--- src/rtl/eye_centroid_calc_pkg.sv ---
// Shared widths and sequencing-FSM encoding for the eye centroid engine.
package eye_centroid_calc_pkg;
  localparam int PIX_W    = 8;
  localparam int X_W      = 10;
  localparam int Y_W      = 10;
  localparam int SUM_S_W  = 20;
  localparam int SUM_SX_W = 28;
  localparam int SUM_SY_W = 28;

  typedef enum logic [1:0] {
    ST_IDLE   = 2'd0,
    ST_DIV_X  = 2'd1,
    ST_DIV_Y  = 2'd2,
    ST_UPDATE = 2'd3
  } state_e;
endpackage

--- src/rtl/eye_serial_div.sv ---
// Restoring serial divider: one quotient bit per cycle, MSB first; the start
// cycle already performs the first iteration, so the result is ready DIVIDEND_W cycles later.
module eye_serial_div #(
  parameter int DIVIDEND_W = 28,
  parameter int DIVISOR_W  = 20
) (
  input  logic                  CLK,
  input  logic                  RST_N,
  input  logic                  iSTART,
  input  logic [DIVIDEND_W-1:0] iDIVIDEND,
  input  logic [DIVISOR_W-1:0]  iDIVISOR,
  output logic [DIVIDEND_W-1:0] oQUOTIENT,
  output logic                  oVALID
);
  localparam int CNT_W = $clog2(DIVIDEND_W + 1);

  logic [DIVIDEND_W-1:0] rem_q, quo_q, dvs_q;
  logic [DIVIDEND_W-1:0] src_rem, src_quo, src_dvs, rem_d, quo_d, trial;
  logic [DIVIDEND_W:0]   shifted;
  logic [CNT_W-1:0]      cnt_q;
  logic                  zero_q, valid_q, ge;

  always_comb begin
    src_rem = iSTART ? '0 : rem_q;
    src_quo = iSTART ? iDIVIDEND : quo_q;
    src_dvs = iSTART ? DIVIDEND_W'(iDIVISOR) : dvs_q;
    shifted = {src_rem, src_quo[DIVIDEND_W-1]};
    ge      = shifted >= {1'b0, src_dvs};
    trial   = shifted[DIVIDEND_W-1:0] - src_dvs;
    rem_d   = ge ? trial : shifted[DIVIDEND_W-1:0];
    quo_d   = {src_quo[DIVIDEND_W-2:0], ge};
  end

  always_ff @(posedge CLK or negedge RST_N) begin
    if (!RST_N) begin
      cnt_q   <= '0;
      zero_q  <= 1'b0;
      valid_q <= 1'b0;
    end else if (iSTART) begin
      cnt_q   <= CNT_W'(DIVIDEND_W - 1);
      zero_q  <= (iDIVISOR == '0);
      valid_q <= 1'b0;
    end else begin
      if (cnt_q != '0) cnt_q <= cnt_q - 1'b1;
      valid_q <= (cnt_q == CNT_W'(1));
    end
  end

  // Datapath registers carry no reset; they are always reloaded by iSTART before use.
  always_ff @(posedge CLK) begin
    if (iSTART || cnt_q != '0) begin
      rem_q <= rem_d;
      quo_q <= quo_d;
    end
    if (iSTART) dvs_q <= src_dvs;
  end

  assign oQUOTIENT = zero_q ? '0 : quo_q;
  assign oVALID    = valid_q;
endmodule

--- src/rtl/eye_centroid_calc.sv ---
// Frame centroid engine: thresholds the pixel stream, accumulates dark-pixel
// count and X/Y sums, latches them at frame end and serially divides for the centroid.
module eye_centroid_calc
  import eye_centroid_calc_pkg::*;
#(
  parameter int PIX_WIDTH    = PIX_W,
  parameter int X_WIDTH      = X_W,
  parameter int Y_WIDTH      = Y_W,
  parameter int SUM_S_WIDTH  = SUM_S_W,
  parameter int SUM_SX_WIDTH = SUM_SX_W,
  parameter int SUM_SY_WIDTH = SUM_SY_W
) (
  input  logic                    CLK,
  input  logic                    RST_N,
  input  logic                    iVSYNC,
  input  logic                    iDE,
  input  logic [PIX_WIDTH-1:0]    iPIXEL,
  input  logic [PIX_WIDTH-1:0]    iTHRESHOLD,
  output logic [SUM_S_WIDTH-1:0]  oSUM_S,
  output logic [SUM_SX_WIDTH-1:0] oSUM_SX,
  output logic [SUM_SY_WIDTH-1:0] oSUM_SY,
  output logic [SUM_SX_WIDTH-1:0] oQUOTIENT_SX,
  output logic [SUM_SY_WIDTH-1:0] oQUOTIENT_SY,
  output logic                    oDONE
);
  localparam int DIV_W = SUM_SX_WIDTH;

  function automatic logic [X_WIDTH-1:0] sat_inc_x(input logic [X_WIDTH-1:0] a);
    return (a == '1) ? a : a + 1'b1;
  endfunction

  function automatic logic [Y_WIDTH-1:0] sat_inc_y(input logic [Y_WIDTH-1:0] a);
    return (a == '1) ? a : a + 1'b1;
  endfunction

  function automatic logic [SUM_S_WIDTH-1:0] sat_inc_s(input logic [SUM_S_WIDTH-1:0] a);
    return (a == '1) ? a : a + 1'b1;
  endfunction

  function automatic logic [SUM_SX_WIDTH-1:0] sat_add_sx(input logic [SUM_SX_WIDTH-1:0] a,
                                                          input logic [X_WIDTH-1:0] b);
    logic [SUM_SX_WIDTH:0] t;
    t = {1'b0, a} + (SUM_SX_WIDTH+1)'(b);
    return t[SUM_SX_WIDTH] ? '1 : t[SUM_SX_WIDTH-1:0];
  endfunction

  function automatic logic [SUM_SY_WIDTH-1:0] sat_add_sy(input logic [SUM_SY_WIDTH-1:0] a,
                                                          input logic [Y_WIDTH-1:0] b);
    logic [SUM_SY_WIDTH:0] t;
    t = {1'b0, a} + (SUM_SY_WIDTH+1)'(b);
    return t[SUM_SY_WIDTH] ? '1 : t[SUM_SY_WIDTH-1:0];
  endfunction

  state_e                  state_q, state_d;
  logic                    vsync_q, de_q, armed_q, kick_q, done_q;
  logic [PIX_WIDTH-1:0]    thr_q;
  logic [X_WIDTH-1:0]      x_q;
  logic [Y_WIDTH-1:0]      y_q;
  logic [SUM_S_WIDTH-1:0]  acc_s_q, sum_s_q;
  logic [SUM_SX_WIDTH-1:0] acc_sx_q, sum_sx_q, quo_sx_q, qx_hold_q;
  logic [SUM_SY_WIDTH-1:0] acc_sy_q, sum_sy_q, quo_sy_q;
  logic                    rise, fall, accept, pix_hit, x_done, y_done, upd;
  logic                    div_start, div_valid;
  logic [DIV_W-1:0]        div_dividend, div_quo;

  assign rise    = iVSYNC & ~vsync_q;
  assign fall    = ~iVSYNC & vsync_q;
  assign accept  = rise & armed_q;
  assign pix_hit = armed_q & iDE & ~rise & (iPIXEL < thr_q);

  // kick_q holds off a stale divider valid during the cycle right after a (re)start.
  assign x_done       = (state_q == ST_DIV_X) & div_valid & ~kick_q;
  assign y_done       = (state_q == ST_DIV_Y) & div_valid;
  assign upd          = y_done & ~accept;
  assign div_start    = kick_q | x_done;
  assign div_dividend = kick_q ? sum_sx_q : DIV_W'(sum_sy_q);

  eye_serial_div #(
    .DIVIDEND_W (DIV_W),
    .DIVISOR_W  (SUM_S_WIDTH)
  ) u_div (
    .CLK       (CLK),
    .RST_N     (RST_N),
    .iSTART    (div_start),
    .iDIVIDEND (div_dividend),
    .iDIVISOR  (sum_s_q),
    .oQUOTIENT (div_quo),
    .oVALID    (div_valid)
  );

  always_comb begin
    state_d = state_q;
    unique case (state_q)
      ST_IDLE:   state_d = ST_IDLE;
      ST_DIV_X:  if (x_done) state_d = ST_DIV_Y;
      ST_DIV_Y:  if (y_done) state_d = ST_UPDATE;
      ST_UPDATE: state_d = ST_IDLE;
      default:   state_d = ST_IDLE;
    endcase
    if (accept) state_d = ST_DIV_X;
  end

  always_ff @(posedge CLK or negedge RST_N) begin
    if (!RST_N) state_q <= ST_IDLE;
    else        state_q <= state_d;
  end

  // Frame front end: edge detect, coordinate counters, saturating accumulators.
  always_ff @(posedge CLK or negedge RST_N) begin
    if (!RST_N) begin
      vsync_q  <= 1'b1;
      de_q     <= 1'b0;
      armed_q  <= 1'b0;
      thr_q    <= '0;
      x_q      <= '0;
      y_q      <= '0;
      acc_s_q  <= '0;
      acc_sx_q <= '0;
      acc_sy_q <= '0;
    end else begin
      vsync_q <= iVSYNC;
      de_q    <= iDE;
      if (fall) begin
        armed_q  <= 1'b1;
        thr_q    <= iTHRESHOLD;
        x_q      <= '0;
        y_q      <= '0;
        acc_s_q  <= '0;
        acc_sx_q <= '0;
        acc_sy_q <= '0;
      end else begin
        if (iDE) begin
          x_q <= sat_inc_x(x_q);
        end else if (de_q) begin
          x_q <= '0;
          y_q <= sat_inc_y(y_q);
        end
        if (pix_hit) begin
          acc_s_q  <= sat_inc_s(acc_s_q);
          acc_sx_q <= sat_add_sx(acc_sx_q, x_q);
          acc_sy_q <= sat_add_sy(acc_sy_q, y_q);
        end
        if (accept) armed_q <= 1'b0;
      end
    end
  end

  // Result side: frame sums at frame end, quotients only in the update cycle.
  always_ff @(posedge CLK or negedge RST_N) begin
    if (!RST_N) begin
      sum_s_q   <= '0;
      sum_sx_q  <= '0;
      sum_sy_q  <= '0;
      quo_sx_q  <= '0;
      quo_sy_q  <= '0;
      qx_hold_q <= '0;
      kick_q    <= 1'b0;
      done_q    <= 1'b0;
    end else begin
      kick_q <= accept;
      done_q <= upd;
      if (accept) begin
        sum_s_q  <= acc_s_q;
        sum_sx_q <= acc_sx_q;
        sum_sy_q <= acc_sy_q;
      end
      if (x_done) qx_hold_q <= div_quo;
      if (upd) begin
        quo_sx_q <= qx_hold_q;
        quo_sy_q <= SUM_SY_WIDTH'(div_quo);
      end
    end
  end

  assign oSUM_S       = sum_s_q;
  assign oSUM_SX      = sum_sx_q;
  assign oSUM_SY      = sum_sy_q;
  assign oQUOTIENT_SX = quo_sx_q;
  assign oQUOTIENT_SY = quo_sy_q;
  assign oDONE        = done_q;
endmodule

--- config.mk ---
export PLATFORM = asap7
export DESIGN_NAME = eye_centroid_calc
export DESIGN_NICKNAME = d
export VERILOG_FILES = /design/src/rtl/eye_centroid_calc_pkg.sv /design/src/rtl/eye_serial_div.sv /design/src/rtl/eye_centroid_calc.sv
export SDC_FILE = /design/constraint.sdc
export NUM_CORES = 1
export LEC_CHECK = 0
export BUFFER_PORTS_ARGS = -buffer_cell BUFx4_ASAP7_75t_R
export CAP_MARGIN = 5
export CORE_MARGIN = 1
export CORE_UTILIZATION = 62
export CORNER = BC
export CTS_CLUSTER_DIAMETER = 30
export DETAILED_ROUTE_END_ITERATION = 6
export PLACE_DENSITY = 0.93
export REMOVE_ABC_BUFFERS = 1
export SLEW_MARGIN = 20
export SYNTH_ARGS = -nofsm -noshare
export SYNTH_HDL_FRONTEND = slang
export SYNTH_SLANG_ARGS = --single-unit
--- constraint.sdc ---
# times in ps, capacitances in fF
create_clock -name CLK -period 710 [get_ports CLK]
set_clock_uncertainty 20 [all_clocks]
set_input_delay 142 -clock CLK [delete_from_list [all_inputs] [get_ports CLK]]
set_output_delay 142 -clock CLK [all_outputs]
set_load 1 [all_outputs]
==> results of run 1 <==
-- registers in the layout (all words and copies together) (netlist names), 2 cells and up --
name          count
oSUM_S           20
y_q              10
thr_q             8
state_q           2
x_q              10
u_div.quo_q      28
acc_s_q          20
oSUM_SX          28
oQUOTIENT_SY     28
u_div.cnt_q       5
u_div.dvs_q      28
acc_sx_q         28
oQUOTIENT_SX     28
u_div.rem_q      28
acc_sy_q         28
qx_hold_q        28
oSUM_SY          28
-- metal layers --
| metal | part of all wire [%] | global-route usage (%) |
|---|---|---|
| M2 | 32 | 31.40 |
| M3 | 51 | 26.86 |
| M4 | 15 | 2.687 |
| M5 | 1.9 | 1.769 |
| M6 | 0.063 | 0 |
| M7 | 0 | 0 |
-- critical path: stages (launching register included) --
cell	delay [ps]
DFFASRHQNx1	54
INVx1	23
AO31x2	70
BUFx3	52
AO21x1	23
AND2x2	22
AND3x1	24
AND3x1	24
OAI21x1	53
NAND2x2	62
AND2x2	39
AO32x1	25
-- cell usage after synthesis (2+ instances only) --
| library cell | n |
|---|---|
| AOI211x1 | 5 |
| OR5x1 | 11 |
| AOI22x1 | 5 |
| BUFx2 | 129 |
| OR3x1 | 112 |
| AND3x1 | 137 |
| AO221x1 | 10 |
| AO22x1 | 7 |
| AO31x2 | 4 |
| AO222x2 | 3 |
| BUFx4f | 2 |
| XOR2x2 | 31 |
| AOI21x1 | 34 |
| BUFx3 | 12 |
| XNOR2x2 | 41 |
| NAND2x1 | 221 |
| OA31x2 | 3 |
| OR2x2 | 45 |
| AO211x2 | 5 |
| FAx1 | 2 |
| AOI221x1 | 3 |
| DFFASRHQNx1 | 278 |
| OA211x2 | 47 |
| OA21x2 | 147 |
| DFFHQNx1 | 84 |
| AND5x1 | 5 |
| OAI22x1 | 9 |
| AO21x1 | 189 |
| NAND3x1 | 2 |
| AO32x1 | 25 |
| OA22x2 | 7 |
| AND2x2 | 79 |
| MAJx2 | 19 |
| OA222x2 | 28 |
| OAI21x1 | 47 |
| NOR2x1 | 95 |
| AND4x1 | 31 |
| INVx1 | 235 |
| OR4x1 | 39 |
| NAND2x2 | 2 |
| BUFx6f | 7 |
-- metrics by stage --
stage / hold WS, ps / worst slack, ps / power [W] / instance area [µm²]
floorplan: 18.92 / 60.84 / 0.002288 / 302.4
global placement: 20.86 / 191.8 / 0.002476 / 324.3
detailed placement: 21.06 / 183.7 / 0.002505 / 324.6
CTS: 21.60 / 186.7 / 0.003099 / 333.4
global route: 23.30 / 159.6 / 0.003192 / 333.4
finish: 21.18 / 152.0 / 0.003117 / 333.4
-- worst paths after layout --
check,startpoint,to,slack [ps],cells past startpoint
max reg2reg,u_div.oVALID$_DFF_PN0_,u_div.rem_q[26]$_DFFE_PP_,152,11
min in group asynchronous,RST_N,y_q[5]$_DFFE_PN0P_,62,1
max,u_div.oVALID$_DFF_PN0_,u_div.rem_q[26]$_DFFE_PP_,152,11
min,u_div.dvs_q[11]$_DFFE_PP_,u_div.dvs_q[11]$_DFFE_PP_,21,1
max in group asynchronous,RST_N,oQUOTIENT_SX[26]$_DFFE_PN0P_,453,2
min reg2reg,u_div.dvs_q[11]$_DFFE_PP_,u_div.dvs_q[11]$_DFFE_PP_,21,1
-- cell type report --
cell class | count | area [µm²]
multi-input combinational | 1458 | 150.0
sequential | 362 | 129.9
inverter | 237 | 10.45
clock inverter | 4 | 0.6415
clock buffer | 32 | 8.194
fill | 2155 | 148.5
tie | 278 | 12.16
timing repair buffer | 169 | 17.36
tap | 162 | 4.724
-- power by group through the flow --
stage / clock network (W) / registers [W] / logic [W]
finish: 0.000604 / 0.00103 / 0.00148
floorplan: 0 / 0.00103 / 0.00126
CTS: 0.000603 / 0.00103 / 0.00147
global route: 0.000622 / 0.00104 / 0.00153
detailed placement: 0 / 0.00105 / 0.00146
global placement: 0 / 0.00104 / 0.00143
-- cell families after synthesis --
family | Yosys count | share of synthesized area (%)
other cells | 1 | 0.01448
flops | 362 | 43.00
compound gates | 579 | 21.43
fa+ha+maj | 21 | 0.9605
buf+inv | 388 | 7.361
simple gates | 786 | 23.42
xor+xnor | 72 | 3.823
==> key figures, run 1 <==
Outcome
  • Status: complete, no violations

Pwr
  • Combinational share of power: 47.5%
  • Peak VDD IR: 5162 µV
  • Clk network pwr share: 19.4%
  • Internal Pwr Total: 0.001991 W
  • Switching power: 0.001127 W
  • Power Density: 9350 nW/µm²
  • Sw frac: 36.14%
  • Reg power frac: 33.1%
  • P_leak: 180.8 nW

Clocking
  • CTS tree: built
  • Hold_buf cts: 0
  • Post_cts resized: 0
  • CTS H-tree depth: 1
  • TritonCTS Buffers: 20
  • TritonCTS Sinks: 362
  • Clock buffer depth: 3
  • Latest clock arrival within the worst-skew pair: 72 ps
  • Worst-path clk slew: 15 ps
  • Root Driver: BUFx8
  • Post CTS Setup Buffer Count: 0

Layout
  • # nets final: 2548
  • Share of layout cells above drive strength 1: 26.69%
  • Finished Core Util: 69.19%
  • Commonest cells after routing, fill and taps aside: DFFASRHQNx1, TIEHIx1, INVx1, NAND2x1, AO21x1
  • Final non-filler cell total: 2702
  • Diodes inserted: 0
  • Layout area overhead: 10.37%

STA
  • Sum Neg Setup Slack: 0 ps
  • Final max-slew violation count: 0
  • Max Clk Rate: 1.792 GHz
  • Final setup fails: 0
  • Min Tclk post-route: 558.0 ps
  • Slew of the pin with the lowest slew margin: 240.6 ps
  • RSZ-0062 raised after global routing: false
  • Period utilisation layout: 78.60%
  • Hold Vio Cnt, Final: 0
  • Relative slew slack: 24.82%

Global routing
  • Vias in the first global route: 19451
  • First-pass GRT wire length: 9968 µm
  • Largest net degree at the start of global routing: 105
  • Total gr overflow: 0
  • Total GRT Usage: 12.82%

Die
  • Starting Density: 62.69%
  • Row cnt: 81
  • Width of the chip: 24.07 µm
  • Die area: 579.5 µm²
  • Core area: 481.8 µm²
  • Top-Level Pins: 153
  • Die Y: 24.07 µm

Route
  • Vias: 22089
  • M4 WL post-DR: 986 µm
  • Avg WL per Cell: 2.359 µm
  • DRT iter0 DRCs: 680
  • Routed length on M2: 2026 µm
  • Antenna-violating nets left: 0
  • DRC Markers: 0
  • M3 WL: 3237 µm
  • DR vias/cell: 8.175
  • Pre-Repair DR Iteration Count: 4
  • WL final: 6375 µm

Logic synthesis
  • Unique masters post-synth: 53
  • Cell count after synthesis: 2209
  • Commonest register cell after synthesis: DFFASRHQNx1
  • Top cell type's share of synthesized area: 34.89%
  • Synth warnings: 1
  • Synth Register Bits: 362
  • Area leader, netlist: DFFASRHQNx1
  • Register area share after synthesis: 43.00%
  • Area contributors post-synth: DFFASRHQNx1, DFFHQNx1, NAND2x1
  • Async set-or-reset flop fraction in the synthesized netlist: 76.80%
  • Synth Cell Area: 302.1 µm²
  • Syn Area/Cell: 0.1367 µm²

Job
  • # Max-Cap Violations: 0

Placement
  • Placer Congestion: 0.6264
  • Dpl cells: 2666
  • IO Port Bufs: 152
  • Post-DP HPWL: 4543 µm

Critical path
  • CP Capture Type: register
  • Critical Path RT: 749 ps
  • CP startpoint kind: register
  • Worst-path fanout max: 57
  • CP arrival: 597 ps
  • Kind of critical path: reg2reg

Min path
  • Worst Hold Class: reg2reg
Power figures use the tool's default switching activity.
==> run 2: changes to the inputs <==
--- a/config.mk
+++ b/config.mk
@@ -8,11 +8,11 @@
 export BUFFER_PORTS_ARGS = -buffer_cell BUFx4_ASAP7_75t_R
 export CAP_MARGIN = 5
 export CORE_MARGIN = 1
-export CORE_UTILIZATION = 62
+export CORE_UTILIZATION = 61
 export CORNER = BC
 export CTS_CLUSTER_DIAMETER = 30
 export DETAILED_ROUTE_END_ITERATION = 6
-export PLACE_DENSITY = 0.93
+export PLACE_DENSITY = 0.92
 export REMOVE_ABC_BUFFERS = 1
 export SLEW_MARGIN = 20
 export SYNTH_ARGS = -nofsm -noshare
==> constraint.sdc (replaced) <==
# times in ps, capacitances in fF
create_clock -name CLK -period 550 [get_ports CLK]
set_clock_uncertainty 20 [all_clocks]
set_input_delay 110 -clock CLK [delete_from_list [all_inputs] [get_ports CLK]]
set_output_delay 110 -clock CLK [all_outputs]
set_load 1 [all_outputs]
==> run 2 against run 1 <==
Highest routed layer unchanged. Critical path depth unchanged. Largest power group unchanged. Clock-buffer cell count down 2. Critical endpoint is now u_div.rem_q[21]$_DFFE_PP_. Design area up 0.16%. Core utilization down 1.2 points. Via count up 0.44%. Global-route usage about the same. Maximum frequency up 15%. Combinational power up 30%.
==> key figures, run 2 (synthesized netlist as in run 1, its figures left out) <==
Global routing
  • First-pass GRT wire length: 10040 µm (+0.74%)
  • Vias in the first global route: 19931 (+2.5%)
  • Total gr overflow: 0 (unchanged)
  • Largest net degree at the start of global routing: 96 (-8.6%)
  • Total GRT Usage: 12.80% (-0.017 points)

Pwr
  • P_leak: 181.6 nW (+0.43%)
  • Power Density: 11920 nW/µm² (+27%)
  • Combinational share of power: 48.2% (+0.7 points)
  • Clk network pwr share: 18.3% (-1.1 points)
  • Internal Pwr Total: 0.002521 W (+27%)
  • Switching power: 0.001458 W (+29%)
  • Peak VDD IR: 7080 µV (+37%)
  • Reg power frac: 33.5% (+0.4 points)
  • Sw frac: 36.64% (+0.50 points)

Clocking
  • Clock buffer depth: 3 (unchanged)
  • CTS H-tree depth: 1 (unchanged)
  • Post CTS Setup Buffer Count: 0 (unchanged)
  • TritonCTS Buffers: 20 (unchanged)
  • Worst-path clk slew: 24 ps (+10 ps)
  • TritonCTS Sinks: 362 (unchanged)
  • Hold_buf cts: 0 (unchanged)
  • Post_cts resized: 0 (unchanged)
  • CTS tree: built
  • Latest clock arrival within the worst-skew pair: 75 ps (+3 ps)
  • Root Driver: BUFx8

STA
  • Slew of the pin with the lowest slew margin: 241.4 ps (+0.8135 ps)
  • Relative slew slack: 24.57% (-0.25 points)
  • RSZ-0062 raised after global routing: false
  • Min Tclk post-route: 486.8 ps (-71.23 ps)
  • Period utilisation layout: 88.51% (+9.9 points)
  • Final setup margin: 63.20 ps (-88.77 ps)
  • Final max-slew violation count: 0 (unchanged)
  • Hold Vio Cnt, Final: 0 (unchanged)
  • Hold Slack: 19.76 ps (-1.429 ps)
  • Max Clk Rate: 2.054 GHz (+15%)
  • Final setup fails: 0 (unchanged)

Die
  • Starting Density: 61.47% (-1.2 points)
  • Die area: 588.2 µm² (+1.5%)
  • Width of the chip: 24.25 µm (+0.75%)
  • Core area: 491.4 µm² (+2.0%)
  • Row cnt: 82 (+1.2%)
  • Die Y: 24.25 µm (+0.75%)
  • Top-Level Pins: 153 (unchanged)

Placement
  • Placer Congestion: 0.6252 (-0.19%)
  • IO Port Bufs: 152 (unchanged)
  • Post-DP HPWL: 4650 µm (+2.3%)
  • Pre-CTS WS: 84.05 ps (-99.68 ps)
  • Dpl cell area: 325.7 µm² (+0.35%)

Outcome
  • Status: complete, no violations

Route
  • Pre-Repair DR Iteration Count: 4 (unchanged)
  • WL final: 6396 µm (+0.33%)
  • DR vias/cell: 8.163 (-0.15%)
  • DRT iter0 DRCs: 693 (+1.9%)
  • Avg WL per Cell: 2.353 µm (-0.26%)
  • Antenna-violating nets left: 0 (unchanged)
  • Vias: 22187 (+0.44%)
  • DRC Markers: 0 (unchanged)

Layout
  • Share of layout cells above drive strength 1: 27.09% (+0.40 points)
  • Diodes inserted: 0 (unchanged)
  • Layout area overhead: 10.54%
  • # nets final: 2562 (+0.55%)
  • Finished Core Util: 67.95% (-1.2 points)
  • Register area: 129.9 µm² (unchanged)
  • Final Cell Area: 333.9 µm² (+0.16%)
  • Area of the multi-input gates: 150.0 µm² (unchanged)
  • Commonest cells after routing, fill and taps aside: DFFASRHQNx1, TIEHIx1, INVx1, NAND2x1, AO21x1
  • Filler Cell Count: 2151 (-0.19%)

Critical path
  • Kind of critical path: reg2reg
  • CP arrival: 523 ps (-73 ps)
  • Worst-path fanout max: 30 (-47%)
  • Critical Path RT: 587 ps (-162 ps)
  • CP startpoint kind: register
  • CP Capture Type: register
  • R2R setup slack: 63 ps (-89 ps)

Min path
  • Worst Hold Class: in2reg

Job
  • # Max-Cap Violations: 0 (unchanged)
run 2: cell count changes in the layout (fill, tap and decap cells not counted), sizes merged:
cell,previous run,this run
BUF,201,213
INV,240,243
CKINVDC,1,0
run 2: worst paths after layout:
| path | depth (start not counted) | endpoint | from |
|---|---|---|---|
| worst min register to register | 1 | u_div.dvs_q[11]$_DFFE_PP_ | u_div.dvs_q[11]$_DFFE_PP_ |
| max in group asynchronous | 3 | oQUOTIENT_SY[1]$_DFFE_PN0P_ | RST_N |
| worst min-delay path | 1 | vsync_q$_DFF_PN1_ | iVSYNC |
| worst max register to register | 11 | u_div.rem_q[21]$_DFFE_PP_ | kick_q$_DFF_PN0_ |
| min in group asynchronous | 1 | acc_sy_q[0]$_DFFE_PN0P_ | RST_N |
| worst max-delay path | 11 | u_div.rem_q[21]$_DFFE_PP_ | kick_q$_DFF_PN0_ |
run 2: per-stage QoR:
| stage | TNS, ps | std cells | total power, W |
|---|---|---|---|
| after floorplan | -7081 | 2335 | 0.002953 |
| after global placement | 0 | 2681 | 0.003204 |
| after detailed placement | 0 | 2681 | 0.003237 |
| after CTS | 0 | 2717 | 0.003954 |
| after global routing | 0 | 2718 | 0.004078 |
| final | 0 | 2718 | 0.003979 |
run 2: layer usage:
layer	up-vias	routed length [µm]	track usage [%]
M7	-	0	0
M6	0	2	0
M5	2	181	2.440
M4	179	962	2.350
M3	2069	3239	27.04
M2	11999	2011	30.71
M1	7938	-	-
run 2: power by group through the flow:
stage	logic, W	registers [W]	clock network [W]
5_1_grt	0.00198	0.00134	0.000755
3_3_place_gp	0.00186	0.00135	0
2_1_floorplan	0.00162	0.00133	0
3_5_place_dp	0.00189	0.00135	0
4_1_cts	0.00189	0.00133	0.000728
6_report	0.00192	0.00133	0.000728
run 2: cell type report:
cell class | count | share of cell area, %
flip-flops and latches | 362 | 38.90
repair buffers | 183 | 5.620
tie cells | 278 | 3.642
inverters | 237 | 3.131
clock inverters | 6 | 0.1921
well taps | 164 | 1.432
clock buffers | 30 | 2.174
multi-input cells | 1458 | 44.91
run 2: critical path, stage by stage, from the launching register on:
cell         delay [ps]
DFFASRHQNx1          70
INVx3                24
AO31x2               58
BUFx6f               32
AND2x2               23
OR2x2                17
AND3x1               27
AND5x1               33
OAI21x1              32
NAND2x2              49
AND2x2               40
AO32x1               24
==> run 3: changes to the inputs <==
--- a/config.mk
+++ b/config.mk
@@ -5,7 +5,7 @@
 export SDC_FILE = /design/constraint.sdc
 export NUM_CORES = 1
 export LEC_CHECK = 0
-export BUFFER_PORTS_ARGS = -buffer_cell BUFx4_ASAP7_75t_R
+export BUFFER_PORTS_ARGS = -buffer_cell BUFx2_ASAP7_75t_R
 export CAP_MARGIN = 5
 export CORE_MARGIN = 1
 export CORE_UTILIZATION = 61
==> run 3 against run 2 <==
Routed wire length shrank 0.20%. Core utilization shrank 0.88 points. Power shrank 0.52%. Largest power group unchanged. Critical path depth is the same.
==> key figures, run 3 (synthesized netlist as in run 1, its figures left out) <==
Layout
  • Final non-filler cell total: 2714 (-0.15%)
  • Share of layout cells above drive strength 1: 26.98% (-0.11 points)
  • Diodes inserted: 0 (unchanged)
  • Layout area overhead: 9.118%
  • # nets final: 2558 (-0.16%)
  • Commonest cells after routing, fill and taps aside: DFFASRHQNx1, TIEHIx1, INVx1, NAND2x1, AO21x1

STA
  • Period utilisation layout: 82.45% (-6.1 points)
  • RSZ-0062 raised after global routing: false
  • Relative slew slack: 28.81% (+4.2 points)
  • Min Tclk post-route: 453.5 ps (-33.31 ps)
  • Final max-slew violation count: 0 (unchanged)
  • Max Clk Rate: 2.205 GHz (+7.3%)
  • Hold Slack: 21.24 ps (+1.485 ps)
  • Slew of the pin with the lowest slew margin: 227.8 ps (-13.57 ps)
  • Final setup fails: 0 (unchanged)
  • Hold Vio Cnt, Final: 0 (unchanged)

Min path
  • Worst Hold Class: reg2reg
  • HP Start: u_div.dvs_q[11]$_DFFE_PP_
  • Hold Path Stages: 1 (unchanged)
  • Worst min-delay path endpoint: u_div.dvs_q[11]$_DFFE_PP_

Route
  • WL final: 6383 µm (-0.20%)
  • DRC Markers: 0 (unchanged)
  • DR vias/cell: 8.162 (about the same)
  • Antenna-violating nets left: 0 (unchanged)
  • Vias: 22152 (-0.16%)
  • Avg WL per Cell: 2.352 µm (about the same)
  • DRT iter0 DRCs: 781 (+13%)
  • Pre-Repair DR Iteration Count: 4 (unchanged)

Die
  • Width of the chip: 24.25 µm (unchanged)
  • Row cnt: 82 (unchanged)
  • Core area: 491.4 µm² (unchanged)
  • Die Y: 24.25 µm (unchanged)
  • Die area: 588.2 µm² (unchanged)
  • Starting Density: 61.47% (unchanged)
  • Top-Level Pins: 153 (unchanged)

Clocking
  • Post_cts resized: 0 (unchanged)
  • Hold_buf cts: 0 (unchanged)
  • CTS H-tree depth: 1 (unchanged)
  • Worst-path clk slew: 17 ps (-7 ps)
  • Post CTS Setup Buffer Count: 0 (unchanged)
  • CTS tree: built
  • Root Driver: BUFx8
  • Clock buffer depth: 3 (unchanged)
  • TritonCTS Buffers: 20 (unchanged)
  • Latest clock arrival within the worst-skew pair: 73 ps (-2 ps)
  • TritonCTS Sinks: 362 (unchanged)

Critical path
  • R2R setup slack: 97 ps (+33 ps)
  • CP Capture Type: register
  • Chain of cells forming the critical path: INVx1, AO31x2, BUFx6f, OR2x2, AND2x2, AND3x1, AND3x1, OAI21x1, NAND2x2, AND2x2, AO32x1
  • Kind of critical path: reg2reg
  • Delay-heaviest family, CP: simple AND/OR/NAND/NOR gates
  • Worst path buffer plus inverter count: 2 (unchanged)
  • Slowest-stage cell, CP: DFFASRHQNx1
  • Worst R2R Start: u_div.oVALID$_DFF_PN0_
  • Critical Path RT: 589 ps (+3 ps)
  • Reg2reg path depth: 11 (unchanged)
  • CP arrival: 493 ps (-31 ps)
  • CP startpoint kind: register
  • Max incr delay on CP: 54 ps (-16 ps)
  • Worst-path fanout max: 37 (+23%)
  • Reg-to-reg endpoint: u_div.rem_q[26]$_DFFE_PP_

Global routing
  • Most crowded layer after global routing: M2
  • First-pass GRT wire length: 10000 µm (-0.40%)
  • Vias in the first global route: 19455 (-2.4%)
  • Total GRT Usage: 12.76% (-0.038 points)
  • M3 global-route usage: 26.47% (-0.57 points)
  • M4 Use GR: 2.410% (+0.059 points)
  • Total gr overflow: 0 (unchanged)
  • Largest net degree at the start of global routing: 135 (+41%)
  • GR M2 Demand/Resource: 31.79% (+1.1 points)

Placement
  • Post-DP HPWL: 4584 µm (-1.4%)
  • IO Port Bufs: 152 (unchanged)
  • Dpl cells: 2678 (-0.11%)
  • Placer Congestion: 0.6221 (-0.50%)

Pwr
  • Power Density: 12010 nW/µm² (+0.78%)
  • Peak VDD IR: 5779 µV (-18%)
  • P_leak: 176.3 nW (-2.9%)

Job
  • # Max-Cap Violations: 0 (unchanged)

Outcome
  • Status: complete, no violations
## run 3: cell count changes in the layout (fill, tap and decap cells not counted), moves of 3 or more
cell	delta
BUFx2	+148
BUFx3	-6
BUFx4f	+3
BUFx4	-149
BUFx6f	+3
## run 3: area by class of cell
type	instances	area, µm²
clock inverter	5	0.6707
timing repair buffer	179	13.95
multi-input combinational	1458	150.0
inverter	237	10.45
clock buffer	31	7.742
tap	164	4.782
sequential	362	129.9
tie	278	12.16
fill	2222	161.8
## run 3: how the worst max path moves through the flow
stage / from / endpoint / slack (ps) / depth (start not counted)
after detailed placement: state_q[1]$_DFFE_PN0P_ / u_div.rem_q[26]$_DFFE_PP_ / 118 / 11
after global routing: kick_q$_DFF_PN0_ / u_div.rem_q[26]$_DFFE_PP_ / 95 / 11
final: u_div.oVALID$_DFF_PN0_ / u_div.rem_q[26]$_DFFE_PP_ / 97 / 11
after floorplan: kick_q$_DFF_PN0_ / u_div.rem_q[1]$_DFFE_PP_ / -99 / 10
after CTS: state_q[1]$_DFFE_PN0P_ / u_div.rem_q[1]$_DFFE_PP_ / 118 / 11
after global placement: kick_q$_DFF_PN0_ / u_div.rem_q[26]$_DFFE_PP_ / 123 / 11
## run 3: report_power, final
group | switching [W] | internal, W | total [W] | leakage, nW
logic | 0.000894 | 0.000986 | 0.00188 | 126
registers | 0.000207 | 0.00113 | 0.00133 | 42.5
clock network | 0.000350 | 0.000395 | 0.000745 | 7.90
total | 0.00145 | 0.00251 | 0.00396 | 176
## run 3: layer usage
metal,wire (µm),share of wire (%),up-vias
M1,-,-,7930
M2,2078,33,12032
M3,3204,50,2041
M4,969,15,147
M5,123,1.9,2
M6,7,0.11,0
M7,0,0,-
## run 3: worst register-to-register path, delay by kind of cell, from the launching register on
kind	cells	stage delay, ps
and+or+nand+nor	6	212
AOI/OAI and AO/OA	3	104
buffers and inverters	2	54
DFF	1	54
## run 3: stage by stage
stage          TNS, ps  utilization (%)  setup slack (ps)  total power, W  area [µm²]
4_1_cts              0            67.08             118.2        0.003939       329.6
3_3_place_gp         0            65.37             123.3        0.003171       321.2
3_5_place_dp         0            65.37             118.2        0.003203       321.2
2_1_floorplan    -7081                -            -99.16        0.002953       302.4
5_1_grt              0            67.08             94.59        0.004058       329.6
6_report             0            67.08             96.51        0.003959       329.6
